This design was run with a modified .lib file in place of the original IHP SG13G2 PDK's. Gate delays, capacitances and power were changed (see the excerpt below), so these are not the results of the original IHP SG13G2. The PDK's .lef, .gds and wire RC files are unchanged.

--- src/rtl/pwm_ramp_controller.sv ---
// pwm_ramp_controller: Avalon-MM slave driving one PWM channel whose duty
// ramps toward a software target in fixed steps, applied only at period
// boundaries so the waveform never glitches. Raises a maskable interrupt
// when a ramp completes.
//
// Bus handshake: a read or write is accepted in every cycle its strobe is
// high (no waitrequest). Writes land in the register at the next edge;
// read data appears on avs_readdata one cycle after avs_read and holds
// until the next read.
module pwm_ramp_controller #(
  parameter int CNT_W  = 16,
  parameter int RATE_W = 16
) (
  input  logic        clk,
  input  logic        reset,
  input  logic [2:0]  avs_address,
  input  logic        avs_read,
  input  logic        avs_write,
  input  logic [31:0] avs_writedata,
  output logic [31:0] avs_readdata,
  output logic        irq,
  output logic        pwm_out
);

  localparam logic [CNT_W-1:0]  CNT_ONE  = CNT_W'(1);
  localparam logic [CNT_W:0]    STEP_ONE = (CNT_W + 1)'(1);
  localparam logic [RATE_W-1:0] RATE_ONE = RATE_W'(1);

  typedef enum logic [1:0] {
    ST_IDLE = 2'd0,
    ST_HOLD = 2'd1,
    ST_RAMP = 2'd2
  } state_t;

  state_t state, state_nxt;

  // Software-visible registers
  logic [2:0]        ctrl;
  logic [CNT_W-1:0]  period_sh;
  logic [CNT_W-1:0]  target;
  logic [CNT_W-1:0]  step;
  logic [RATE_W-1:0] rate;
  logic              done;

  // Running state
  logic [CNT_W-1:0]  period_act;
  logic [CNT_W-1:0]  duty_act;
  logic [CNT_W-1:0]  cnt;
  logic [RATE_W-1:0] rate_cnt;

  logic en, irq_en, pol;
  assign en     = ctrl[0];
  assign irq_en = ctrl[1];
  assign pol    = ctrl[2];

  // Only the low CNT_W/RATE_W bits of write data carry register content.
  logic unused_wdata;
  assign unused_wdata = &{1'b0, avs_writedata[31:CNT_W]};

  logic             boundary;
  logic             ramp_tick;
  logic             rate_roll;
  logic             done_set;
  logic             done_clr;
  logic [CNT_W:0]   step_eff;
  logic [CNT_W:0]   sum_up;
  logic [CNT_W:0]   diff_dn;
  logic [CNT_W-1:0] duty_step;
  logic [CNT_W-1:0] duty_nxt;
  logic [CNT_W-1:0] period_cmp;
  logic             active;
  logic [31:0]      rd_mux;

  // Period boundary: last count of a period, every cycle when the period is
  // zero, and the cycle the block leaves IDLE.
  always_comb begin
    boundary = 1'b0;
    if (state == ST_IDLE) begin
      boundary = en;
    end else begin
      boundary = (period_act == '0) || (cnt == period_act - CNT_ONE);
    end
  end

  // Next duty value after one clamped step toward the target (CNT_W+1 bit math).
  always_comb begin
    step_eff  = (step == '0) ? STEP_ONE : {1'b0, step};
    sum_up    = {1'b0, duty_act} + step_eff;
    diff_dn   = {1'b0, duty_act} - {1'b0, target};
    duty_step = duty_act;
    if (duty_act < target) begin
      duty_step = (sum_up >= {1'b0, target}) ? target : sum_up[CNT_W-1:0];
    end else if (duty_act > target) begin
      duty_step = (diff_dn <= step_eff) ? target : (duty_act - step_eff[CNT_W-1:0]);
    end
  end

  assign ramp_tick = (state == ST_RAMP) && en && boundary;
  assign rate_roll = ramp_tick && (rate_cnt >= rate);
  assign duty_nxt  = rate_roll ? duty_step : duty_act;

  // Next-state logic; DONE is raised on the RAMP->HOLD transition.
  always_comb begin
    state_nxt = state;
    done_set  = 1'b0;
    case (state)
      ST_IDLE: begin
        if (en) begin
          state_nxt = (duty_act != target) ? ST_RAMP : ST_HOLD;
        end
      end
      ST_HOLD: begin
        if (!en) begin
          state_nxt = ST_IDLE;
        end else if (boundary && (duty_act != target)) begin
          state_nxt = ST_RAMP;
        end
      end
      ST_RAMP: begin
        if (!en) begin
          state_nxt = ST_IDLE;
        end else if (duty_nxt == target) begin
          state_nxt = ST_HOLD;
          done_set  = 1'b1;
        end
      end
      default: state_nxt = ST_IDLE;
    endcase
  end

  // State register
  always_ff @(posedge clk) begin
    if (reset) begin
      state <= ST_IDLE;
    end else begin
      state <= state_nxt;
    end
  end

  // Software register writes
  always_ff @(posedge clk) begin
    if (reset) begin
      ctrl      <= '0;
      period_sh <= '0;
      target    <= '0;
      step      <= '0;
      rate      <= '0;
    end else if (avs_write) begin
      case (avs_address)
        3'd0:    ctrl      <= avs_writedata[2:0];
        3'd1:    period_sh <= avs_writedata[CNT_W-1:0];
        3'd2:    target    <= avs_writedata[CNT_W-1:0];
        3'd3:    step      <= avs_writedata[CNT_W-1:0];
        3'd4:    rate      <= avs_writedata[RATE_W-1:0];
        default: ;
      endcase
    end
  end

  assign done_clr = avs_write && (avs_address == 3'd5) && avs_writedata[1];

  // Sticky DONE flag; a set in the same cycle as a clear wins.
  always_ff @(posedge clk) begin
    if (reset) begin
      done <= 1'b0;
    end else if (done_set) begin
      done <= 1'b1;
    end else if (done_clr) begin
      done <= 1'b0;
    end
  end

  // Period counter and period reload at boundaries
  always_ff @(posedge clk) begin
    if (reset) begin
      cnt        <= '0;
      period_act <= '0;
    end else begin
      if ((state_nxt == ST_IDLE) || boundary) begin
        cnt <= '0;
      end else begin
        cnt <= cnt + CNT_ONE;
      end
      if (boundary) begin
        period_act <= period_sh;
      end
    end
  end

  // Ramp engine: rate divider and duty update
  always_ff @(posedge clk) begin
    if (reset) begin
      rate_cnt <= '0;
      duty_act <= '0;
    end else begin
      if ((state != ST_RAMP) && (state_nxt == ST_RAMP)) begin
        rate_cnt <= '0;
      end else if (ramp_tick) begin
        rate_cnt <= rate_roll ? '0 : (rate_cnt + RATE_ONE);
      end
      duty_act <= duty_nxt;
    end
  end

  // While leaving IDLE the counter is at 0 and the new period is about to load,
  // so the shadow period is used for that one compare.
  assign period_cmp = (state == ST_IDLE) ? period_sh : period_act;
  assign active     = (period_cmp != '0) && (cnt < duty_act);

  // Registered PWM output; idle (and about-to-idle) drives the polarity level.
  always_ff @(posedge clk) begin
    if (reset) begin
      pwm_out <= 1'b0;
    end else if (state_nxt == ST_IDLE) begin
      pwm_out <= pol;
    end else begin
      pwm_out <= active ^ pol;
    end
  end

  // Read data selection, zero-extended
  always_comb begin
    rd_mux = '0;
    case (avs_address)
      3'd0:    rd_mux = 32'(ctrl);
      3'd1:    rd_mux = 32'(period_sh);
      3'd2:    rd_mux = 32'(target);
      3'd3:    rd_mux = 32'(step);
      3'd4:    rd_mux = 32'(rate);
      3'd5:    rd_mux = 32'({done, (state == ST_RAMP)});
      3'd6:    rd_mux = 32'(duty_act);
      default: rd_mux = '0;
    endcase
  end

  // Read data register: captured on a read strobe, held otherwise
  always_ff @(posedge clk) begin
    if (reset) begin
      avs_readdata <= '0;
    end else if (avs_read) begin
      avs_readdata <= rd_mux;
    end
  end

  assign irq = done && irq_en;

endmodule

--- config.mk ---
export PLATFORM = ihp-sg13g2
export DESIGN_NAME = pwm_ramp_controller
export DESIGN_NICKNAME = d
export VERILOG_FILES = /design/src/rtl/pwm_ramp_controller.sv
export SDC_FILE = /design/constraint.sdc
export NUM_CORES = 1
export LEC_CHECK = 0
export BUFFER_PORTS_ARGS = -buffer_cell sg13g2_buf_2
export CORE_UTILIZATION = 45
export DETAILED_ROUTE_END_ITERATION = 10
export LIB_FILES = /design/modified/sg13g2_stdcell_typ_1p20V_25C.lib
export REMOVE_ABC_BUFFERS = 1
export SYNTH_ARGS = -nofsm -noshare
export SYNTH_HDL_FRONTEND = slang
export SYNTH_SLANG_ARGS = --single-unit
--- constraint.sdc ---
create_clock -name clk -period 4.9 [get_ports clk]
set_input_delay 0.735 -clock clk [delete_from_list [all_inputs] [get_ports clk]]
set_output_delay 0.735 -clock clk [all_outputs]
set_load 0.005 [all_outputs]
--- ihp-sg13g2_excerpts/config.mk ---
# From ihp-sg13g2/config.mk (excerpt)
# The design's config.mk overrides what is set with ?=.
export DONT_USE_CELLS += \
sg13g2_lgcp_1 \
sg13g2_sighold \
sg13g2_slgcp_1 \
sg13g2_dfrbp_2
export IO_PLACER_V ?= Metal2
export IO_PLACER_H ?= Metal3
export CORE_MARGIN ?= 17.5
export PLACE_DENSITY ?= 0.65
export MIN_ROUTING_LAYER    ?= Metal2
export MAX_ROUTING_LAYER    ?= Metal5
--- ihp-sg13g2_excerpts/tech.lef ---
# From ihp-sg13g2/lef/sg13g2_tech.lef (excerpt)
LAYER Metal2
  TYPE ROUTING ;
  DIRECTION VERTICAL ;
  PITCH 0.48 ;
  WIDTH 0.20 ;
END Metal2
LAYER Metal3
  TYPE ROUTING ;
  DIRECTION HORIZONTAL ;
  PITCH 0.42 ;
  WIDTH 0.20 ;
END Metal3
LAYER Metal4
  TYPE ROUTING ;
  DIRECTION VERTICAL ;
  PITCH 0.48 ;
  WIDTH 0.20 ;
END Metal4
LAYER Metal5
  TYPE ROUTING ;
  DIRECTION HORIZONTAL ;
  PITCH 0.42 ;
  WIDTH 0.20 ;
END Metal5
# From ihp-sg13g2/lef/sg13g2_stdcell.lef (excerpt)
SITE CoreSite
  CLASS CORE ;
  SIZE 0.48 BY 3.78 ;
END CoreSite
--- ihp-sg13g2_excerpts/setRC.tcl ---
# From ihp-sg13g2/setRC.tcl (excerpt)
# kohm/um and pF/um, for estimates until the routed wires are extracted.
set_layer_rc -layer Metal2 -resistance 2.53519E-03 -capacitance 1.69121E-04
set_layer_rc -layer Metal3 -resistance 1.54329E-03 -capacitance 1.82832E-04
set_layer_rc -layer Metal4 -resistance 6.31424E-04 -capacitance 1.66454E-04
set_layer_rc -layer Metal5 -resistance 6.84051E-04 -capacitance 8.57431E-05
set_wire_rc -signal -resistance 2.07259E-03 -capacitance 1.73072E-04
set_wire_rc -clock -resistance 2.48603E-03 -capacitance 1.44812E-04
--- ihp-sg13g2_excerpts/modified/cells.lib ---
/* Modified .lib (not the original IHP SG13G2 values) */
/* Excerpt of the modified library that the flow read. Cells: for some kinds of gate, the type with
   the most instances after synthesis of the first run. It also covers part of the worst setup path
   after layout of the first run. Some of that path's arcs have their delay table, with only the
   index points near the path's slews and loads. Of an arc's conditions, only those that set its
   delay on the path are kept. The other tables are samples, cut to their first index points.
   Everything else is left out. */
/* /design/modified/sg13g2_stdcell_typ_1p20V_25C.lib (modified) */
library (sg13g2_stdcell_typ_1p20V_25C) {
  delay_model : table_lookup;
  capacitive_load_unit (1,pf);
  leakage_power_unit : "1pW";
  time_unit : "1ns";
  voltage_unit : "1V";
  nom_voltage : 1.2;
  power_lut_template (POWER_7x7ds1) {
    variable_1 : input_transition_time;
    variable_2 : total_output_net_capacitance;
  }
  lu_table_template (TIMING_DELAY_7x7ds1) {
    variable_1 : input_net_transition;
    variable_2 : total_output_net_capacitance;
  }
  power_lut_template (passive_POWER_7x1ds1) {
    variable_1 : input_transition_time;
  }
  cell (sg13g2_a21oi_1) {
    area : 9.072;
    cell_leakage_power : 167.136;
    pin (Y) {
      direction : "output";
      function : "!((A1*A2)+B1)";
    }
    pin (A1) {
      direction : "input";
      capacitance : 0.00385782;
      rise_capacitance : 0.00382198;
      fall_capacitance : 0.00389366;
    }
    pin (A2) {
      direction : "input";
      capacitance : 0.00390335;
      rise_capacitance : 0.00396265;
      fall_capacitance : 0.00384404;
    }
    pin (B1) {
      direction : "input";
      capacitance : 0.00368421;
      rise_capacitance : 0.00377446;
      fall_capacitance : 0.00359397;
    }
  }
  cell (sg13g2_a221oi_1) {
    area : 14.5152;
    pin (Y) {
      direction : "output";
      function : "!((A1*A2)+(B1*B2)+C1)";
      timing () {
        related_pin : "C1";
        timing_sense : negative_unate;
        timing_type : combinational;
        when : "(!A1 * !A2 * B1 * !B2)";
        cell_rise (TIMING_DELAY_7x7ds1) {
          index_1 ("0.0186, 0.0966, 0.174");
          index_2 ("0.001, 0.0234, 0.039");
          values ( \
            "0.0657022, 0.246116, 0.369033", \
            "0.0963721, 0.280994, 0.404449", \
            "0.118035, 0.315627, 0.438956" \
          );
        }
      }
    }
    pin (A1) {
      direction : "input";
      capacitance : 0.00379718;
      rise_capacitance : 0.0037648;
      fall_capacitance : 0.00382957;
    }
    pin (A2) {
      direction : "input";
      capacitance : 0.00384316;
      rise_capacitance : 0.00390497;
      fall_capacitance : 0.00378136;
    }
    pin (B1) {
      direction : "input";
      capacitance : 0.0037434;
      rise_capacitance : 0.00373275;
      fall_capacitance : 0.00375405;
    }
    pin (B2) {
      direction : "input";
      capacitance : 0.00386636;
      rise_capacitance : 0.00394912;
      fall_capacitance : 0.0037836;
    }
    pin (C1) {
      direction : "input";
      capacitance : 0.00365555;
      rise_capacitance : 0.00375471;
      fall_capacitance : 0.00355639;
    }
  }
  cell (sg13g2_and2_1) {
    area : 9.072;
    cell_leakage_power : 165.132;
    pin (X) {
      direction : "output";
      function : "(A*B)";
    }
    pin (A) {
      direction : "input";
      capacitance : 0.00249171;
      rise_capacitance : 0.00249348;
      fall_capacitance : 0.00248993;
    }
    pin (B) {
      direction : "input";
      capacitance : 0.0024854;
      rise_capacitance : 0.00253771;
      fall_capacitance : 0.00243309;
    }
  }
  cell (sg13g2_and4_1) {
    area : 14.5152;
    pin (X) {
      direction : "output";
      function : "(A*B*C*D)";
      timing () {
        related_pin : "A";
        timing_sense : positive_unate;
        timing_type : combinational;
        cell_rise (TIMING_DELAY_7x7ds1) {
          index_1 ("0.0186, 0.0966");
          index_2 ("0.0234, 0.039, 0.0648");
          values ( \
            "0.171086, 0.21073, 0.273816", \
            "0.197849, 0.237423, 0.300535" \
          );
        }
      }
    }
    pin (A) {
      direction : "input";
      capacitance : 0.00232237;
      rise_capacitance : 0.00230927;
      fall_capacitance : 0.00233548;
    }
    pin (B) {
      direction : "input";
      capacitance : 0.00244587;
      rise_capacitance : 0.00247965;
      fall_capacitance : 0.00241208;
    }
    pin (C) {
      direction : "input";
      capacitance : 0.00244137;
      rise_capacitance : 0.00248427;
      fall_capacitance : 0.00239846;
    }
    pin (D) {
      direction : "input";
      capacitance : 0.00244917;
      rise_capacitance : 0.00250132;
      fall_capacitance : 0.002397;
    }
  }
  cell (sg13g2_buf_1) {
    area : 7.2576;
    cell_leakage_power : 100.388;
    pin (X) {
      direction : "output";
      function : "A";
      timing () {
        related_pin : "A";
        timing_sense : positive_unate;
        timing_type : combinational;
        cell_fall (TIMING_DELAY_7x7ds1) {
          index_1 ("0.174, 0.3294");
          index_2 ("0.0234, 0.039, 0.0648");
          values ( \
            "0.178176, 0.216389, 0.279165", \
            "0.212102, 0.250212, 0.313058" \
          );
        }
      }
    }
    pin (A) {
      direction : "input";
      capacitance : 0.00296504;
      rise_capacitance : 0.00300348;
      fall_capacitance : 0.00292661;
    }
  }
  cell (sg13g2_dfrbpq_1) {
    area : 48.9888;
    cell_leakage_power : 924.034;
    pin (Q) {
      direction : "output";
      function : "IQ";
      timing () {
        related_pin : "CLK";
        timing_sense : non_unate;
        timing_type : rising_edge;
        cell_fall (TIMING_DELAY_7x7ds1) {
          index_1 ("0.0186, 0.0966");
          index_2 ("0.0234, 0.039, 0.0648");
          values ( \
            "0.282309, 0.329037, 0.40616", \
            "0.333252, 0.380164, 0.457246" \
          );
        }
      }
    }
    pin (CLK) {
      direction : "input";
      capacitance : 0.00384986;
      rise_capacitance : 0.0041274;
      fall_capacitance : 0.00352605;
      internal_power () {
        rise_power (passive_POWER_7x1ds1) {
          index_1 ("0.0186, 0.0966");
          values ( \
            "0.0131457, 0.012686" \
          );
        }
      }
    }
    pin (D) {
      direction : "input";
      capacitance : 0.00197327;
      rise_capacitance : 0.00195925;
      fall_capacitance : 0.00198731;
    }
    pin (RESET_B) {
      direction : "input";
      capacitance : 0.00707046;
      rise_capacitance : 0.00708426;
      fall_capacitance : 0.00705895;
    }
    ff (IQ,IQN) {
      clear : "RESET_B'";
      clocked_on : "CLK";
      next_state : "D";
    }
  }
  cell (sg13g2_inv_1) {
    area : 5.4432;
    cell_leakage_power : 80.0141;
    pin (Y) {
      direction : "output";
      function : "!(A)";
      timing () {
        related_pin : "A";
        timing_sense : negative_unate;
        timing_type : combinational;
        cell_rise (TIMING_DELAY_7x7ds1) {
          index_1 ("0.0186, 0.0966");
          index_2 ("0.001, 0.0234");
          values ( \
            "0.0257059, 0.106121", \
            "0.0497917, 0.159224" \
          );
        }
      }
    }
    pin (A) {
      direction : "input";
      capacitance : 0.00398576;
      rise_capacitance : 0.00405769;
      fall_capacitance : 0.00391384;
    }
  }
  cell (sg13g2_mux2_1) {
    area : 18.144;
    cell_leakage_power : 347.338;
    pin (X) {
      direction : "output";
      function : "(!S*A0)+(S*A1)";
      timing () {
        related_pin : "A0";
        timing_sense : positive_unate;
        timing_type : combinational;
        cell_rise (TIMING_DELAY_7x7ds1) {
          index_1 ("0.0186, 0.0966, 0.174");
          index_2 ("0.001, 0.0234, 0.039");
          values ( \
            "0.0723191, 0.136964, 0.177597", \
            "0.104828, 0.169777, 0.210499", \
            "0.12695, 0.192716, 0.233569" \
          );
        }
      }
    }
    pin (A0) {
      direction : "input";
      capacitance : 0.00275274;
      rise_capacitance : 0.00279478;
      fall_capacitance : 0.0027107;
    }
    pin (A1) {
      direction : "input";
      capacitance : 0.00285576;
      rise_capacitance : 0.00289763;
      fall_capacitance : 0.0028139;
    }
    pin (S) {
      direction : "input";
      capacitance : 0.00499981;
      rise_capacitance : 0.00504562;
      fall_capacitance : 0.00495399;
    }
  }
  cell (sg13g2_nand2_1) {
    area : 7.2576;
    cell_leakage_power : 95.8698;
    pin (Y) {
      direction : "output";
      function : "!(A*B)";
      internal_power () {
        related_pin : "B";
        rise_power (POWER_7x7ds1) {
          index_1 ("0.0186, 0.0966, 0.174");
          index_2 ("0.001, 0.0234, 0.039");
          values ( \
            "0.00328004, 0.00352812, 0.00348662", \
            "0.00302352, 0.00329922, 0.00330796", \
            "0.00321914, 0.00319553, 0.00325793" \
          );
        }
      }
    }
    pin (A) {
      direction : "input";
      capacitance : 0.00305909;
      rise_capacitance : 0.0031033;
      fall_capacitance : 0.00301487;
    }
    pin (B) {
      direction : "input";
      capacitance : 0.00315681;
      rise_capacitance : 0.00328179;
      fall_capacitance : 0.00303181;
    }
  }
  cell (sg13g2_nand3_1) {
    area : 9.072;
    pin (Y) {
      direction : "output";
      function : "!(A*B*C)";
      timing () {
        related_pin : "B";
        timing_sense : negative_unate;
        timing_type : combinational;
        cell_fall (TIMING_DELAY_7x7ds1) {
          index_1 ("0.0966, 0.174, 0.3294");
          index_2 ("0.001, 0.0234");
          values ( \
            "0.0705778, 0.198528", \
            "0.0858288, 0.226604", \
            "0.106392, 0.274589" \
          );
        }
      }
    }
    pin (A) {
      direction : "input";
      capacitance : 0.00305256;
      rise_capacitance : 0.00309068;
      fall_capacitance : 0.00301443;
    }
    pin (B) {
      direction : "input";
      capacitance : 0.00319006;
      rise_capacitance : 0.0033018;
      fall_capacitance : 0.00307831;
    }
    pin (C) {
      direction : "input";
      capacitance : 0.00315792;
      rise_capacitance : 0.00328627;
      fall_capacitance : 0.00302958;
    }
  }
  cell (sg13g2_nor2_1) {
    area : 7.2576;
    cell_leakage_power : 100.337;
    pin (Y) {
      direction : "output";
      function : "!(A+B)";
      internal_power () {
        related_pin : "B";
        rise_power (POWER_7x7ds1) {
          index_1 ("0.0186, 0.0966, 0.174");
          index_2 ("0.001, 0.0234");
          values ( \
            "0.00362848, 0.00430715", \
            "0.00349298, 0.0038957", \
            "0.00374328, 0.00385977" \
          );
        }
      }
    }
    pin (A) {
      direction : "input";
      capacitance : 0.0040137;
      rise_capacitance : 0.00397608;
      fall_capacitance : 0.00405132;
    }
    pin (B) {
      direction : "input";
      capacitance : 0.00385316;
      rise_capacitance : 0.00395046;
      fall_capacitance : 0.00375585;
    }
  }
  cell (sg13g2_nor4_1) {
    area : 10.8864;
    pin (Y) {
      direction : "output";
      function : "!(A+B+C+D)";
      timing () {
        related_pin : "B";
        timing_sense : negative_unate;
        timing_type : combinational;
        cell_rise (TIMING_DELAY_7x7ds1) {
          index_1 ("0.0966, 0.174");
          index_2 ("0.001, 0.0234");
          values ( \
            "0.171404, 0.509175", \
            "0.192522, 0.53564" \
          );
        }
      }
    }
    pin (A) {
      direction : "input";
      capacitance : 0.00394251;
      rise_capacitance : 0.00389717;
      fall_capacitance : 0.00398784;
    }
    pin (B) {
      direction : "input";
      capacitance : 0.00396396;
      rise_capacitance : 0.00395191;
      fall_capacitance : 0.003976;
    }
    pin (C) {
      direction : "input";
      capacitance : 0.00392348;
      rise_capacitance : 0.00394174;
      fall_capacitance : 0.00390519;
    }
    pin (D) {
      direction : "input";
      capacitance : 0.00373902;
      rise_capacitance : 0.00386029;
      fall_capacitance : 0.00361776;
    }
  }
  cell (sg13g2_o21ai_1) {
    area : 9.072;
    cell_leakage_power : 162.099;
    pin (Y) {
      direction : "output";
      function : "!((A1+A2)*B1)";
      timing () {
        related_pin : "A2";
        timing_sense : negative_unate;
        timing_type : combinational;
        cell_rise (TIMING_DELAY_7x7ds1) {
          index_1 ("0.0966, 0.174");
          index_2 ("0.001, 0.0234, 0.039");
          values ( \
            "0.132725, 0.380508, 0.543171", \
            "0.163898, 0.43306, 0.596385" \
          );
        }
      }
    }
    pin (A1) {
      direction : "input";
      capacitance : 0.00380985;
      rise_capacitance : 0.00391452;
      fall_capacitance : 0.00370518;
    }
    pin (A2) {
      direction : "input";
      capacitance : 0.00377488;
      rise_capacitance : 0.00398612;
      fall_capacitance : 0.00356364;
    }
    pin (B1) {
      direction : "input";
      capacitance : 0.00362688;
      rise_capacitance : 0.00372857;
      fall_capacitance : 0.00352519;
    }
  }
  cell (sg13g2_or2_1) {
    area : 9.072;
    cell_leakage_power : 163.151;
    pin (X) {
      direction : "output";
      function : "(A+B)";
      timing () {
        related_pin : "A";
        timing_sense : positive_unate;
        timing_type : combinational;
        cell_rise (TIMING_DELAY_7x7ds1) {
          index_1 ("0.0186, 0.0966, 0.174");
          index_2 ("0.001, 0.0234, 0.039");
          values ( \
            "0.0890594, 0.193299, 0.261923", \
            "0.147778, 0.252844, 0.321552", \
            "0.185645, 0.292085, 0.360728" \
          );
        }
      }
    }
    pin (A) {
      direction : "input";
      capacitance : 0.00237;
      rise_capacitance : 0.00236093;
      fall_capacitance : 0.00237906;
    }
    pin (B) {
      direction : "input";
      capacitance : 0.00220524;
      rise_capacitance : 0.002255;
      fall_capacitance : 0.00215546;
    }
  }
  cell (sg13g2_tiehi) {
    area : 7.2576;
    cell_leakage_power : 99.8737;
    pin (L_HI) {
      direction : "output";
      function : "1";
    }
  }
  cell (sg13g2_xnor2_1) {
    area : 14.5152;
    cell_leakage_power : 214.244;
    pin (Y) {
      direction : "output";
      function : "!(A^B)";
      timing () {
        related_pin : "A";
        timing_sense : non_unate;
        timing_type : combinational;
        cell_rise (TIMING_DELAY_7x7ds1) {
          index_1 ("0.0186, 0.0966, 0.174");
          index_2 ("0.001, 0.0234, 0.039");
          values ( \
            "0.0810502, 0.277758, 0.411757", \
            "0.122087, 0.325689, 0.46023", \
            "0.14758, 0.367087, 0.50279" \
          );
        }
      }
    }
    pin (A) {
      direction : "input";
      capacitance : 0.00562179;
      rise_capacitance : 0.00565498;
      fall_capacitance : 0.0055886;
    }
    pin (B) {
      direction : "input";
      capacitance : 0.00508831;
      rise_capacitance : 0.00510961;
      fall_capacitance : 0.00506701;
    }
  }
}
(results with the modified .lib)
# [After elaboration in Yosys (flattened, before gate mapping)]
# Cells that the tools add are included.
[word_totals] output_inout_bits=34 regBits=167 input_bits=39 word_cells=87
[classes] add_sub_neg=6 bitwise_logic=1 eq_ne=13 reduce_logical=25 mux=23 magnitude_cmp=6
[op_table] op="$mux W16" n=8
[op_table] op="$pmux W16 S7" n=1
[op_table] op="$add A16 B1 Y16 const B" n=2
[op_table] op="$eq A16 B16 Y1" n=2
[op_table] op="$logic_not A16 Y1" n=2
[op_table] op="$lt A16 B16 Y1" n=2
[op_table] op="$add A16 B16 Y17" n=1
[op_table] op="$ge A17 B16 Y1" n=1
[op_table] op="$le A17 B16 Y1" n=1
[op_table] op="$sub A16 B16 Y17" n=1
[op_table] op="$ge A16 B16 Y1" n=1
[op_table] op="$gt A16 B16 Y1" n=1
[op_table] op="$ne A16 B16 Y1" n=1
[op_table] op="$reduce_bool A16 Y1" n=1
[op_table] op="$sub A16 B1 Y16 const B" n=1
[op_table] op="$sub A16 B16 Y16" n=1
[op_table] op="$mux W2" n=6
[op_table] op="$reduce_and A2 Y1" n=5
[op_table] op="$eq A3 B3 Y1 const B" n=3
[op_table] op="$logic_and A1 B1 Y1" n=9
[op_table] op="$mux W1" n=7
[op_table] op="$eq A3 B2 Y1 const B" n=2
[op_table] op="$pmux W2 S3" n=1
[op_table] op="$eq A2 B2 Y1 const B" n=2
[op_table] op="9 further kinds" n=12

# [Depth between registers and ports, before layout]
# Gate-level depths: netlist of the first run.
[logic_depth] word_depth=14 depth_mapped=24 ltp_nobuf=15

# [Worst setup path before layout of the first run]
# No wires, ideal clock.
[synth_timing] path_kind="register to register" startpoint="register target[5]" endpoint="register done" n_path_buf=6 synth_period_minus_slack_ps=3766 setup_ps=194 slack_ps=1134 arrival_ps=3572 path_stages_with_launch=22 cell_sequence="dfrbpq_1 > buf_16 > nor2b_2 > buf_8 > o21ai_1 > a221oi_1 > or3_2 > buf_2 > a22oi_1 > o21ai_1 > buf_2 > a21oi_2 > or4_1 > buf_1 > nor3_1 > a21o_1 > buf_2 > a21o_1 > nand4_1 > nor4_2 > nand4_1 > o21ai_1"
[synth_via] elab_chain_len=11 word_cells_on_any_way=16 classes_between="1 x add/sub; 4 x order compare; 1 x eq/ne; 9 x mux; 1 x reduce/logical"
[synth_lines] element="start, declared" line="40" rtl="logic [CNT_W-1:0] target;"
[synth_lines] element="start signal, assigned" line="152" rtl="3'd2: target <= avs_writedata[CNT_W-1:0];"
[synth_lines] element="$sub A16 B16 Y17" line="89" rtl="diff_dn = {1'b0, duty_act} - {1'b0, target};"
[synth_lines] element="$le A17 B16 Y1" line="94" rtl="duty_step = (diff_dn <= step_eff) ? target : (duty_act - step_eff[CNT_W-1:0]);"
[synth_lines] element="$mux W16" line="94"
[synth_lines] element="$mux W16" line="93" rtl="end else if (duty_act > target) begin"
[synth_lines] element="$mux W16" line="91" rtl="if (duty_act < target) begin"
[synth_lines] element="$mux W16" line="100" rtl="assign duty_nxt = rate_roll ? duty_step : duty_act;"
[synth_lines] element="$eq A16 B16 Y1 (*)" line="122" rtl="end else if (duty_nxt == target) begin"
[synth_lines] element="$mux W1 (*)" line="122"
[synth_lines] element="$mux W1 (*)" line="120" rtl="if (!en) begin"
[synth_lines] element="$mux W1 (*)" line="106" rtl="case (state)"
[synth_lines] element="$mux W1 / $reduce_bool A2 Y1 (equally long branches)"
[synth_lines] element="end signal, assigned" line="165" rtl="done <= 1'b0;"
[synth_lines] element="end signal, assigned" line="167" rtl="done <= 1'b1;"
[synth_lines] element="end signal, assigned" line="169" rtl="done <= 1'b0;"
[synth_lines] element="end, declared" line="43" rtl="logic done;"
# Mark *: on every way between the ends. The rest lies on a longest branch, timed or not.
# A chain may end at the register's enable or synchronous reset.

# [Final worst setup path of the first run]
[layout_timing] startpoint="register step[8]" endpoint="register state[0]"
[layout_via] elab_chain_len=11 word_cells_on_any_way=15 classes_between="2 x add/sub; 2 x order compare; 1 x eq/ne; 9 x mux; 1 x reduce/logical"
[layout_lines] element="start, declared" line="41" rtl="logic [CNT_W-1:0] step;"
[layout_lines] element="start signal, assigned" line="153" rtl="3'd3: step <= avs_writedata[CNT_W-1:0];"
[layout_lines] element="$logic_not A16 Y1" line="87" rtl="step_eff = (step == '0) ? STEP_ONE : {1'b0, step};"
[layout_lines] element="$mux W16 (*)" line="87"
[layout_lines] element="$add A16 B16 Y17, or another cell as far along" line="88" rtl="sum_up = {1'b0, duty_act} + step_eff;"
[layout_lines] element="$ge A17 B16 Y1 / $mux W16 (equally long branches)" line="92, 94"
[layout_lines] element="$mux W16 (on tied branches)" line="92, 93"
[layout_lines] element="$mux W16 (*)" line="91"
[layout_lines] element="$mux W16 (*)" line="100"
[layout_lines] element="$eq A16 B16 Y1 (*)" line="122"
[layout_lines] element="$mux W2 (*)" line="122"
[layout_lines] element="$mux W2 (*)" line="120"
[layout_lines] element="$pmux W2 S3 (*)" line="106"
[layout_lines] element="end signal, assigned" line="136" rtl="state <= state_nxt;"
[layout_lines] element="end, declared" line="35" rtl="state_t state, state_nxt;"
# Marked as above.

# [The excerpt's cells in the synthesized netlist of the first run]
[synth_cells_by_type] lib_cell="nand2_1" n=275 area_um2=1995.8
[synth_cells_by_type] lib_cell="nor2_1" n=209 area_um2=1516.8
[synth_cells_by_type] lib_cell="buf_1" n=192 area_um2=1393.5
[synth_cells_by_type] lib_cell="a21oi_1" n=164 area_um2=1487.8
[synth_cells_by_type] lib_cell="dfrbpq_1" n=151 area_um2=7397.3
[synth_cells_by_type] lib_cell="o21ai_1" n=135 area_um2=1224.7
[synth_cells_by_type] lib_cell="nand3_1" n=82 area_um2=743.9
[synth_cells_by_type] lib_cell="inv_1" n=76 area_um2=413.7
[synth_cells_by_type] lib_cell="xnor2_1" n=75 area_um2=1088.6
[synth_cells_by_type] lib_cell="a221oi_1" n=59 area_um2=856.4
[synth_cells_by_type] lib_cell="and2_1" n=54 area_um2=489.9
[synth_cells_by_type] lib_cell="mux2_1" n=47 area_um2=852.8
[synth_cells_by_type] lib_cell="or2_1" n=36 area_um2=326.6
[synth_cells_by_type] lib_cell="nor4_1" n=32 area_um2=348.4
[synth_cells_by_type] lib_cell="and4_1" n=19 area_um2=275.8
[synth_cells_by_type] lib_cell="tiehi" n=1 area_um2=7.3
[synth_cells_by_type] lib_cell="types not in the excerpt (28)" n=490 area_um2=5556.8
[synth_cells_by_type] lib_cell="all cells" n=2097 area_um2=25976.0

# [Worst setup path after layout of the first run, arc by arc]
# Loads are pin plus wire capacitance. Wire resistance can move a delay away from a plain table lookup.
[layout_launch] path_kind="register to register" launch_clk_at_ns=0.4674
[layout_arcs] lib_cell="dfrbpq_1" pins="CLK -> Q" edge_in_out="rise -> fall" wire_delay_in_ns=0.0000 in_slew_ns=0.0479 fanout=6 load_cap_pF=0.0346 cell_delay_ns=0.3348
[layout_arcs] lib_cell="nor4_1" pins="A -> Y" edge_in_out="fall -> rise" wire_delay_in_ns=0.0002 in_slew_ns=0.1503 fanout=1 load_cap_pF=0.0050 cell_delay_ns=0.2527
[layout_arcs] lib_cell="buf_1" pins="A -> X" edge_in_out="rise -> rise" wire_delay_in_ns=0.0000 in_slew_ns=0.1991 fanout=2 load_cap_pF=0.0174 cell_delay_ns=0.1720
[layout_arcs] lib_cell="and4_1" pins="A -> X" edge_in_out="rise -> rise" wire_delay_in_ns=0.0006 in_slew_ns=0.0888 fanout=5 load_cap_pF=0.0386 cell_delay_ns=0.2332
[layout_arcs] lib_cell="a221oi_1" pins="A1 -> Y" edge_in_out="rise -> fall" wire_delay_in_ns=0.0007 in_slew_ns=0.1504 fanout=2 load_cap_pF=0.0210 cell_delay_ns=0.2242
[layout_arcs] lib_cell="buf_1" pins="A -> X" edge_in_out="fall -> fall" wire_delay_in_ns=0.0006 in_slew_ns=0.1879 fanout=7 load_cap_pF=0.0387 cell_delay_ns=0.2184
[layout_arcs] lib_cell="o21ai_1" pins="A1 -> Y" edge_in_out="fall -> rise" wire_delay_in_ns=0.0001 in_slew_ns=0.1371 fanout=2 load_cap_pF=0.0170 cell_delay_ns=0.3368
[layout_arcs] lib_cell="nand3_1" pins="B -> Y" edge_in_out="rise -> fall" wire_delay_in_ns=0.0003 in_slew_ns=0.3028 fanout=1 load_cap_pF=0.0076 cell_delay_ns=0.1508
[layout_arcs] lib_cell="o21ai_1" pins="B1 -> Y" edge_in_out="fall -> rise" wire_delay_in_ns=0.0001 in_slew_ns=0.1040 fanout=4 load_cap_pF=0.0203 cell_delay_ns=0.2064
[layout_arcs] lib_cell="nor4_1" pins="A -> Y" edge_in_out="rise -> fall" wire_delay_in_ns=0.0002 in_slew_ns=0.3685 fanout=1 load_cap_pF=0.0070 cell_delay_ns=0.1912
[layout_arcs] lib_cell="nor4_1" pins="B -> Y" edge_in_out="fall -> rise" wire_delay_in_ns=0.0001 in_slew_ns=0.1307 fanout=1 load_cap_pF=0.0110 cell_delay_ns=0.3325
[layout_arcs] lib_cell="o21ai_1" pins="A2 -> Y" edge_in_out="rise -> fall" wire_delay_in_ns=0.0002 in_slew_ns=0.3013 fanout=2 load_cap_pF=0.0200 cell_delay_ns=0.3221
[layout_arcs] lib_cell="a22oi_1" pins="A1 -> Y" edge_in_out="fall -> rise" wire_delay_in_ns=0.0005 in_slew_ns=0.2506 fanout=4 load_cap_pF=0.0255 cell_delay_ns=0.3054
[layout_arcs] lib_cell="buf_2" pins="A -> X" edge_in_out="rise -> rise" wire_delay_in_ns=0.0003 in_slew_ns=0.2803 fanout=7 load_cap_pF=0.0474 cell_delay_ns=0.2374
[layout_arcs] lib_cell="buf_1" pins="A -> X" edge_in_out="rise -> rise" wire_delay_in_ns=0.0007 in_slew_ns=0.1150 fanout=5 load_cap_pF=0.0248 cell_delay_ns=0.1722
[layout_arcs] lib_cell="o21ai_1" pins="A1 -> Y" edge_in_out="rise -> fall" wire_delay_in_ns=0.0002 in_slew_ns=0.1170 fanout=1 load_cap_pF=0.0083 cell_delay_ns=0.1694
[layout_arcs] lib_cell="a221oi_1" pins="C1 -> Y" edge_in_out="fall -> rise" wire_delay_in_ns=0.0001 in_slew_ns=0.1115 fanout=2 load_cap_pF=0.0165 cell_delay_ns=0.2296
[layout_arcs] lib_cell="nand4_1" pins="C -> Y" edge_in_out="rise -> fall" wire_delay_in_ns=0.0005 in_slew_ns=0.2940 fanout=2 load_cap_pF=0.0105 cell_delay_ns=0.2053
[layout_arcs] lib_cell="o21ai_1" pins="A2 -> Y" edge_in_out="fall -> rise" wire_delay_in_ns=0.0001 in_slew_ns=0.1481 fanout=1 load_cap_pF=0.0034 cell_delay_ns=0.1816
[layout_capture] arrival_ns=4.9492 required_time_ns=5.1858 slack_ns=0.2366

(results with the modified .lib)
==> results of run 1 <==
## power groups by stage
stage | sequential [mW] | clock (mW) | combinational (mW)
2_1_floorplan | 2.04 | 0 | 0.339
3_3_place_gp | 2.04 | 0 | 0.526
3_5_place_dp | 2.04 | 0 | 0.531
4_1_cts | 2.02 | 2.05 | 0.533
5_1_grt | 2.02 | 2.12 | 0.586
6_report | 2.02 | 2.04 | 0.551
## cell type report
cell class	count	area share [%]
clock inverters	9	0.172
clock buffers	49	5.30
tie cells	167	4.27
repair buffers	240	6.48
flip-flops and latches	151	26.0
inverters	77	1.48
multi-input cells	1613	56.3
## timing repair
| action | in CTS | in global routing |
|---|---|---|
| gates resized for setup | 0 | 1 |
| endpoints found under the hold margin | 0 | 0 |
| setup buffers | 0 | 3 |
| endpoints found under the setup margin | 0 | 2 |
## metal layers
metal   up-vias  routed length, µm  GRT usage (%)
Metal2     7202              32800           29.1
Metal3      908              31800           19.3
Metal5        -                307              0
Metal4       25               7620           1.94
Metal1     7546                  -              -
## synth_stat cells, types with 51 or more instances
master,instances
nand3_1,82
nor2_1,209
a22oi_1,68
dfrbpq_1,151
inv_1,76
nor3_1,59
buf_1,192
a221oi_1,59
nand2b_1,51
and2_1,54
nor2b_1,52
nand2_1,275
o21ai_1,135
a21oi_1,164
xnor2_1,75
## critical path: cells and delay by family (launching register included)
kind	cells	cell delay (ns)
AO/OA/AOI/OAI	8	1.98
AND/OR/NAND/NOR	6	1.36
buffers and inverters	4	0.80
flip-flops	1	0.33
## worst max path at each step
stage	slack (ns)	to	from	depth (start not counted)
final	0.24	state[0]	step[8]	18
after floorplan	0.46	done	step[6]	15
after global placement	0.44	state[0]	step[11]	18
after detailed placement	0.39	state[0]	duty_act[5]	14
after CTS	0.36	state[0]	duty_act[5]	14
after global routing	0.04	state[0]	duty_act[2]	16
## state kept, by name, indices dropped and copies added (netlist names)
| name | count |
|---|---|
| ctrl | 3 |
| step | 16 |
| target | 16 |
| rate_cnt | 16 |
| avs_readdata | 16 |
| duty_act | 16 |
| period_sh | 16 |
| state | 2 |
| done | 1 |
| rate | 16 |
| pwm_out | 1 |
| period_act | 16 |
| cnt | 16 |
## cell families after synthesis
| kind of cell | share of synthesized area [%] |
|---|---|
| multiplexers | 3.36 |
| AO/OA/AOI/OAI | 18.5 |
| other | 0.0559 |
| XOR/XNOR | 5.70 |
| AND/OR/NAND/NOR | 33.9 |
| flip-flops | 28.5 |
| buffers and inverters | 9.98 |
## stage by stage
stage / utilization, % / power [mW] / std cells
floorplan: - / 2.38 / 2008
global placement: 46.9 / 2.57 / 2245
detailed placement: 46.9 / 2.57 / 2245
CTS: 49.6 / 4.60 / 2303
global route: 49.7 / 4.73 / 2306
finish: 49.7 / 4.62 / 2306
## cell usage in the layout, fill, tap and decap left out, drive strengths merged, types with 20 or more instances in the layout
cell and instances:
a21o 36, a21oi 167, a221oi 59, a22oi 68
and2 54, and3 23, and4 20, buf 289
dfrbpq 151, inv 86, mux2 48, nand2 277
nand2b 51, nand3 82, nand4 46, nor2 211
nor2b 53, nor3 60, nor4 38, o21ai 135
or2 37, tiehi 151, xnor2 75, xor2 27
==> results.md, run 1 <==
- N_diodes: 0
- Area delta synth->final: 9.33%
- Remaining antenna violation count after routing: 0
- Mapped Cells: roughly 2.1k
- CTS sink count: approximately 150
- Fill cells: 3,514
- Failing checks: max-fanout violations
- Clk_skew: 0.0360 ns
- RSZ-0062 raised after global routing: no
- CP Cell Sequence: nor4_1 -> buf_1 -> and4_1 -> a221oi_1 -> buf_1 -> o21ai_1 -> nand3_1 -> o21ai_1 -> nor4_1 -> nor4_1 -> o21ai_1 -> a22oi_1 -> buf_2 -> buf_1 -> o21ai_1 -> a221oi_1 -> nand4_1 -> o21ai_1
- DP Worst Slack: between 0.3 and 0.4 ns
- Setup TNS: 0 ns
- Worst hold start: rate[9]
- Worst Setup Start Kind: flop
- Switching power: 0.926 mW
- Clock-pin slew on the worst setup and hold paths: 0.05 ns
- Placed cell area: 26,800 µm²
- Wire per inst: 31.4 µm
- Global-route wire length before repair: ~110,000 µm
- Min Tclk post-route: roughly 4.7 ns
- Nets: 2,338
- Slew Viols, Final: 0
- #FFs+latches synth: approximately 150
- # IOs: 73
- DRC Markers: 0
- Switching part of the total: 20.1%
- Max-fanout violation count: 1
- Pleak: 3120 nW
- Seq/Total Area, Yosys: 28.5%
- Status: finished with violations
- CTS Hold Bufs: 0
- Number of library cell types mapped by synthesis: 44
- Chip height: 275 µm
- Hold path depth: 2
- Clock latency on the worst-skew pair: between 0.4 and 0.5 ns
- Beginning of the worst register-to-register path: step[8]
- Vias: 15.7k
- CP peak stage delay: 0.34 ns
- Core Region: around 57,000 µm²
- Peak supply drop: ~6300 µV
- Root cell of the clock tree: buf_8
- Cells on worst reg2reg path: 18
- Initial Util: around 45%
- N_taps: 0
- Cell Pwr Density: approximately 160 nW/µm²
- Mapped cell area: approximately 26,000 µm²
- R2R Setup Slk: 0.24 ns
- FF+latch area: 7400 µm²
- Multi-input gate area: 16,000 µm²
- WS Path Type: reg -> reg
- Synth top area cells: dfrbpq_1, nand2_1, nor2_1
- Worst rel slew slack: 75.0%
- Routed WL: 72,500 µm
- Die X: 275 µm
- Fin Hold WS: 0.412 ns
- First-pass DRT Iterations: 5
- Final Setup Violations: 0
- Part of the cycle the worst path needs: 95.2%
- HPWL after DPL: 59,900 µm
- Power share of the sequential group: between 40% and 50%
- # rows: 63
- Max Cap Viol: 0
- Total gr overflow: 0
- Cts bufs inserted: 49
- Share of cells above drive strength 1: 5.07%
- Final Wtd Congestion: 0.585
- Post-synth top area cell: dfrbpq_1
- Setup crit end kind: flop
- All-Layer GR Usage: 12.3%
- Via density: 6.80
- CP required: about 5.2 ns
- Vias in the first global route: 14.6k
- Worst path slowest cell: o21ai_1
- Yosys Warn Count: 1
- Worst slew pin tran: 0.627 ns
- Hold Path Class: reg -> reg
- Synth Flop Type: dfrbpq_1
- Syn avg cell area: 12.4 µm²
- Critical Path Fanout Max: 7
- CTS Buffer Depth: 3
- Final worst setup slack: 0.237 ns
- TritonCTS clock tree: done
- RR Endpoint: state[0]
- Comb pwr share: 11.9%
- Clk pwr share: 44.3%
- First-iteration detailed-routing DRC count: about 1.2k
- Synth top area share: 28.5%
- Buffers on Ports: 40
- H-tree depth reported by CTS: 5
- Cell area after layout: 28,400 µm²
- Fin. Hold Viols: 0
- Internal: ~3.7 mW
- Hold EP: rate[9]
- Pin count of the biggest net entering global routing: 17
- Initial antenna violation count: 0
- Critical path arrival: 4.95 ns
- Cell repeated most along the worst path: o21ai_1
- Fmax: 214 MHz
- Die Area: approximately 76,000 µm²
Power figures use the tool's default switching activity.
==> run 2, diff against run 1 <==
CELL_PAD_IN_SITES_DETAIL_PLACEMENT = 0   (was unset)
CELL_PAD_IN_SITES_GLOBAL_PLACEMENT = 1   (was unset)
PLACE_DENSITY_LB_ADDON = 0.1   (was unset)
clock period = 4.42 ns   (was 4.9 ns; I/O delays follow)
(results with the modified .lib)
==> results.md, run 2 (same netlist as run 1, synthesis figures left out) <==
- Via density: 6.61
- Most frequent cells in the layout: nand2_1, buf_1, nor2_1
- Vias: 15.8k
- Critical path arrival: approximately 4.5 ns
- Die Area: 75,800 µm²
- Peak supply drop: 6660 µV
- Global-route wire length before repair: 112,000 µm
- Min Tclk post-route: 4.28 ns
- First-pass DRT Iterations: 5
- Cells on worst reg2reg path: 15
- Pleak: between 3000 and 4000 nW
- Die X: around 280 µm
- Root cell of the clock tree: buf_8
- First-iteration detailed-routing DRC count: about 1.2k
- N_diodes: 0
- Worst slew pin tran: 0.530 ns
- Max-fanout violation count: 1
- Metal4 wire length: a little over 6000 µm
- Share of cells above drive strength 1: 6.36%
- Area delta synth->final: 12.2%
- Final Setup Violations: 0
- WS Path Type: reg -> reg
- TritonCTS clock tree: done
- Routed WL: 75,900 µm
- Critical Path Fanout Max: 4
- Metal2 wire length: roughly 36,000 µm
- CTS Buffer Depth: 3
- Fin Hold WS: 0.398 ns
- Total gr overflow: 0
- Part of the cycle the worst path needs: a little over nine tenths
- Wire per inst: 31.8 µm
- Nets: 2,421
- Cell Pwr Density: 177 nW/µm²
- DR WL Metal3: roughly 34,000 µm
- Initial antenna violation count: 0
- Failing checks: max-fanout violations
- All-Layer GR Usage: 12.9%
- Placed cell area: approximately 27,000 µm²
- Status: finished with violations
- Cts bufs inserted: just under 50
- Pin count of the biggest net entering global routing: 17
- Vias in the first global route: 15.1k
- Top Layer Used: Metal5
- DRC Markers: 0
- Final Wtd Congestion: 0.571
- Clock latency on the worst-skew pair: 0.47 ns
- Setup crit end kind: flop
- H-tree depth reported by CTS: 5
- HPWL after DPL: between 60,000 and 70,000 µm
- Hold Path Class: reg -> reg
- Hold path depth: 2
- Max Cap Viol: 0
- Initial Util: 45.5%
- Worst rel slew slack: 78.9%
- Cell area after layout: 29,100 µm²
- Core Region: roughly 57,000 µm²
- CTS Hold Bufs: 0
- Worst Setup Start Kind: flop
- CP Launch Point: target[6]
- # rows: 63
- Fin. Hold Viols: 0
- Buffers on Ports: 40
- Chip height: approximately 280 µm
- R2R Setup Slk: about 0.14 ns
- RR Endpoint: state[0]
- Clk_skew: 0.0102 ns
- CTS sink count: 151
- # IOs: 73
- Fmax: 234 MHz
- CP required: 4.68 ns
- N_taps: 0
- Commonest non-fill, non-tap cell in the layout: nand2_1
- Beginning of the worst register-to-register path: target[6]
- Tot Pwr: 5.15 mW
- Slew Viols, Final: 0
- Remaining antenna violation count after routing: 0
- Clock-pin slew on the worst setup and hold paths: 0.03 ns
- Critical Path End: state[0]
-- run 2: cell types whose count changed in the layout (fill, tap and decap cells not counted), sizes merged --
cell / delta
buf: +83
-- run 2: worst max-delay path, stage by stage (launching register included) --
cell,delay [ns]
dfrbpq_1,0.34
xor2_1,0.30
nor2_1,0.11
a221oi_1,0.27
or3_2,0.32
a22oi_1,0.15
o21ai_1,0.40
a21oi_2,0.21
or4_1,0.49
nor2_1,0.18
a221oi_1,0.17
o21ai_1,0.22
nand3_1,0.13
a221oi_1,0.32
nand4_1,0.23
o21ai_1,0.20
-- run 2: where the power goes --
part | switching, mW | internal (mW) | total, mW
logic | 0.385 | 0.271 | 0.656
clock network | 0.625 | 1.62 | 2.25
registers | 0.0144 | 2.23 | 2.24
total | 1.02 | 4.12 | 5.15
-- run 2: metal layers --
metal / global-route usage [%] / vias to the layer above
Metal1: - / 7716
Metal2: 31.0 / 7339
Metal3: 20.6 / 717
Metal4: 1.36 / 20
Metal5: 0 / -
-- run 2: final cells by class --
class                      count  area, µm²
fill                        3547      28000
multi-input combinational   1613      16000
sequential                   151       7400
timing repair buffer         323       2530
clock buffer                  49       1500
tie                          167       1210
inverter                      77        421
clock inverter                 9       49.0
-- run 2: through the flow --
stage               setup TNS, ns  instances  worst slack [ns]  utilization, %
floorplan                 -0.0459       2008           -0.0229               -
global placement          -0.0841       2314           -0.0449            47.9
detailed placement         -0.229       2314            -0.118            47.9
CTS                             0       2374           0.00790            50.6
global route              -0.0469       2389           -0.0270            51.0
finish                          0       2389             0.145            51.0
-- run 2: how the worst min path moves through the flow --
stage | from | to
after floorplan | avs_readdata[2] | avs_readdata[2]
after global placement | avs_readdata[2] | avs_readdata[2]
after detailed placement | avs_readdata[2] | avs_readdata[2]
after CTS | avs_writedata[13] | period_sh[13]
after global routing | avs_writedata[14] | period_sh[14]
final | avs_readdata[2] | avs_readdata[2]
-- run 2: what timing repair did --
action / in CTS / in global routing
pin swaps: 1 / 21
setup buffers: 2 / 15
endpoints found under the setup margin: 2 / 5
resized for setup: 2 / 11
==> run 3, diff against run 2 <==
CELL_PAD_IN_SITES_DETAIL_PLACEMENT = unset   (was 0)
CELL_PAD_IN_SITES_GLOBAL_PLACEMENT = unset   (was 1)
CORE_ASPECT_RATIO = 1.5   (was unset)
PLACE_DENSITY_LB_ADDON = unset   (was 0.1)
(results with the modified .lib)
==> results.md, run 3 (same netlist as run 1, synthesis figures left out) <==
- H-tree depth reported by CTS: 5
- Pin count of the biggest net entering global routing: 17
- Most frequent cells in the layout: nand2_1, buf_1, nor2_1
- Metal4 wire length: 12,100 µm
- Root cell of the clock tree: buf_16
- Cts bufs inserted: 49
- Die X: between 200 and 250 µm
- Cell Count, Final, Fillers Out: 2,391
- Critical Path Fanout Max: 6
- Initial Util: 45.6%
- Placed Cells: roughly 2.3k
- CP peak stage delay: between 0.3 and 0.4 ns
- Worst Setup Start Kind: flop
- Remaining antenna violation count after routing: 0
- DRC Markers: 0
- Buffers and inverters on the worst path: 4
- Tot Pwr: 6.06 mW
- Wire per inst: 32.7 µm
- CP top delay family: simple AND/OR/NAND/NOR gates
- Fin Hold WS: 0.407 ns
- CTS Buffer Depth: 3
- CTS sink count: between 150 and 200
- Clk_skew: roughly 0.025 ns
- Chip height: 329 µm
- Hold Path Class: reg -> reg
- Critical path arrival: 4.50 ns
- First-iteration detailed-routing DRC count: between 1.5k and 2k
- Part of the cycle the worst path needs: a little over nine tenths
- Vias in the first global route: 15.0k
- Fmax: around 230 MHz
- Max-fanout violation count: 1
- Worst path slowest cell: dfrbpq_1
- Metal2 wire length: 38,600 µm
- CP required: around 4.6 ns
- # rows: a little under 80
- Clock latency on the worst-skew pair: around 0.37 ns
- Worst rel slew slack: 75.8%
- CP Cell Sequence: or2_1 -> a21oi_1 -> o21ai_1 -> buf_1 -> a22oi_1 -> xnor2_1 -> o21ai_1 -> buf_1 -> nor4_1 -> nor4_2 -> o21ai_1 -> buf_2 -> buf_1 -> a221oi_1 -> or4_1 -> nand4_1 -> nor4_2 -> nand4_1 -> o21ai_1
- Setup crit end kind: flop
- Clock-pin slew on the worst setup and hold paths: about 0.030 ns
- Buffers on Ports: 40
- Via density: approximately 7
- Fin. Hold Viols: 0
- Final Wtd Congestion: 0.593
- Final Util: 52.4%
- TritonCTS clock tree: done
- Core Region: roughly 57,000 µm²
- Placed cell area: 27,300 µm²
- Pleak: 2970 nW
- Share of cells above drive strength 1: 6.48%
- Cell repeated most along the worst path: o21ai_1
- Cell area after layout: 29,900 µm²
- WS Path Type: reg -> reg
- Die Area: 76,100 µm²
- All-Layer GR Usage: 13.3%
- Total gr overflow: 0
- Vias: around 17k
- Peak supply drop: about 8400 µV
- Failing checks: max-fanout violations
- Initial antenna violation count: 1
- Status: finished with violations
- Min Tclk post-route: roughly 4.3 ns
- # IOs: 73
- HPWL after DPL: about 64,000 µm
- Slew Viols, Final: 0
- Routed WL: 78,200 µm
- Worst slew pin tran: 0.607 ns
- Global-route wire length before repair: roughly 110,000 µm
- Final Setup Violations: 0
- Max Cap Viol: 0
- N_taps: 0
- First-pass DRT Iterations: 5
- Fill cells: ~3.4k
- Area delta synth->final: 15.0%
- Nets: 2,423
- DR WL Metal3: 27,500 µm
- N_diodes: 0
- Commonest non-fill, non-tap cell in the layout: nand2_1
- Cell Pwr Density: 203 nW/µm²
-- run 3: report_power, final --
part	switching, mW	internal [mW]
logic	0.390	0.272
registers	0.0159	2.23
clock network	0.744	2.40
total	1.15	4.91
-- run 3: cell type report --
type                    instances  area [µm²]  area share [%]
flip-flops and latches        151        7400            24.8
clock inverters                 9        49.0           0.164
tie cells                     167        1210            4.06
multi-input cells            1613       16000            53.7
inverters                      77         421            1.41
repair buffers                325        2530            8.47
clock buffers                  49        2220            7.44
-- run 3: repair_timing --
item,CTS,global route
gates resized for setup,1,19
endpoints found under the setup margin,2,5
setup buffers,2,29
pin swaps,5,28
hold buffers,0,0
-- run 3: tightest hold or removal path, delay by kind of cell, from the launching register on --
kind               cells  cell delay (ns)
AOI/OAI and AO/OA      1             0.06
and+or+nand+nor        1             0.05
DFF                    1             0.24
-- run 3: stage by stage --
stage	setup WS [ns]	TNS [ns]
after floorplan	-0.0229	-0.0459
after global routing	-0.00934	-0.0114
after detailed placement	-0.0488	-0.0639
after CTS	0.0617	0
final	0.0773	0
after global placement	-0.0139	-0.0139
-- run 3: path summary, 6_finish.rpt --
check | start | slack [ns] | cells after the start | to
min | avs_readdata[2] | 0.41 | 2 | avs_readdata[2]
min reg2reg | avs_readdata[2] | 0.41 | 2 | avs_readdata[2]
max | step[2] | 0.08 | 19 | state[0]
max reg2reg | step[2] | 0.08 | 19 | state[0]
-- run 3: metal layers --
metal / global-route usage [%] / part of all wire, % / up-vias
Metal5: 0 / 0.14 / -
Metal4: 4.34 / 15 / 20
Metal3: 16.1 / 35 / 1148
Metal2: 35.5 / 49 / 7751
Metal1: - / - / 7735
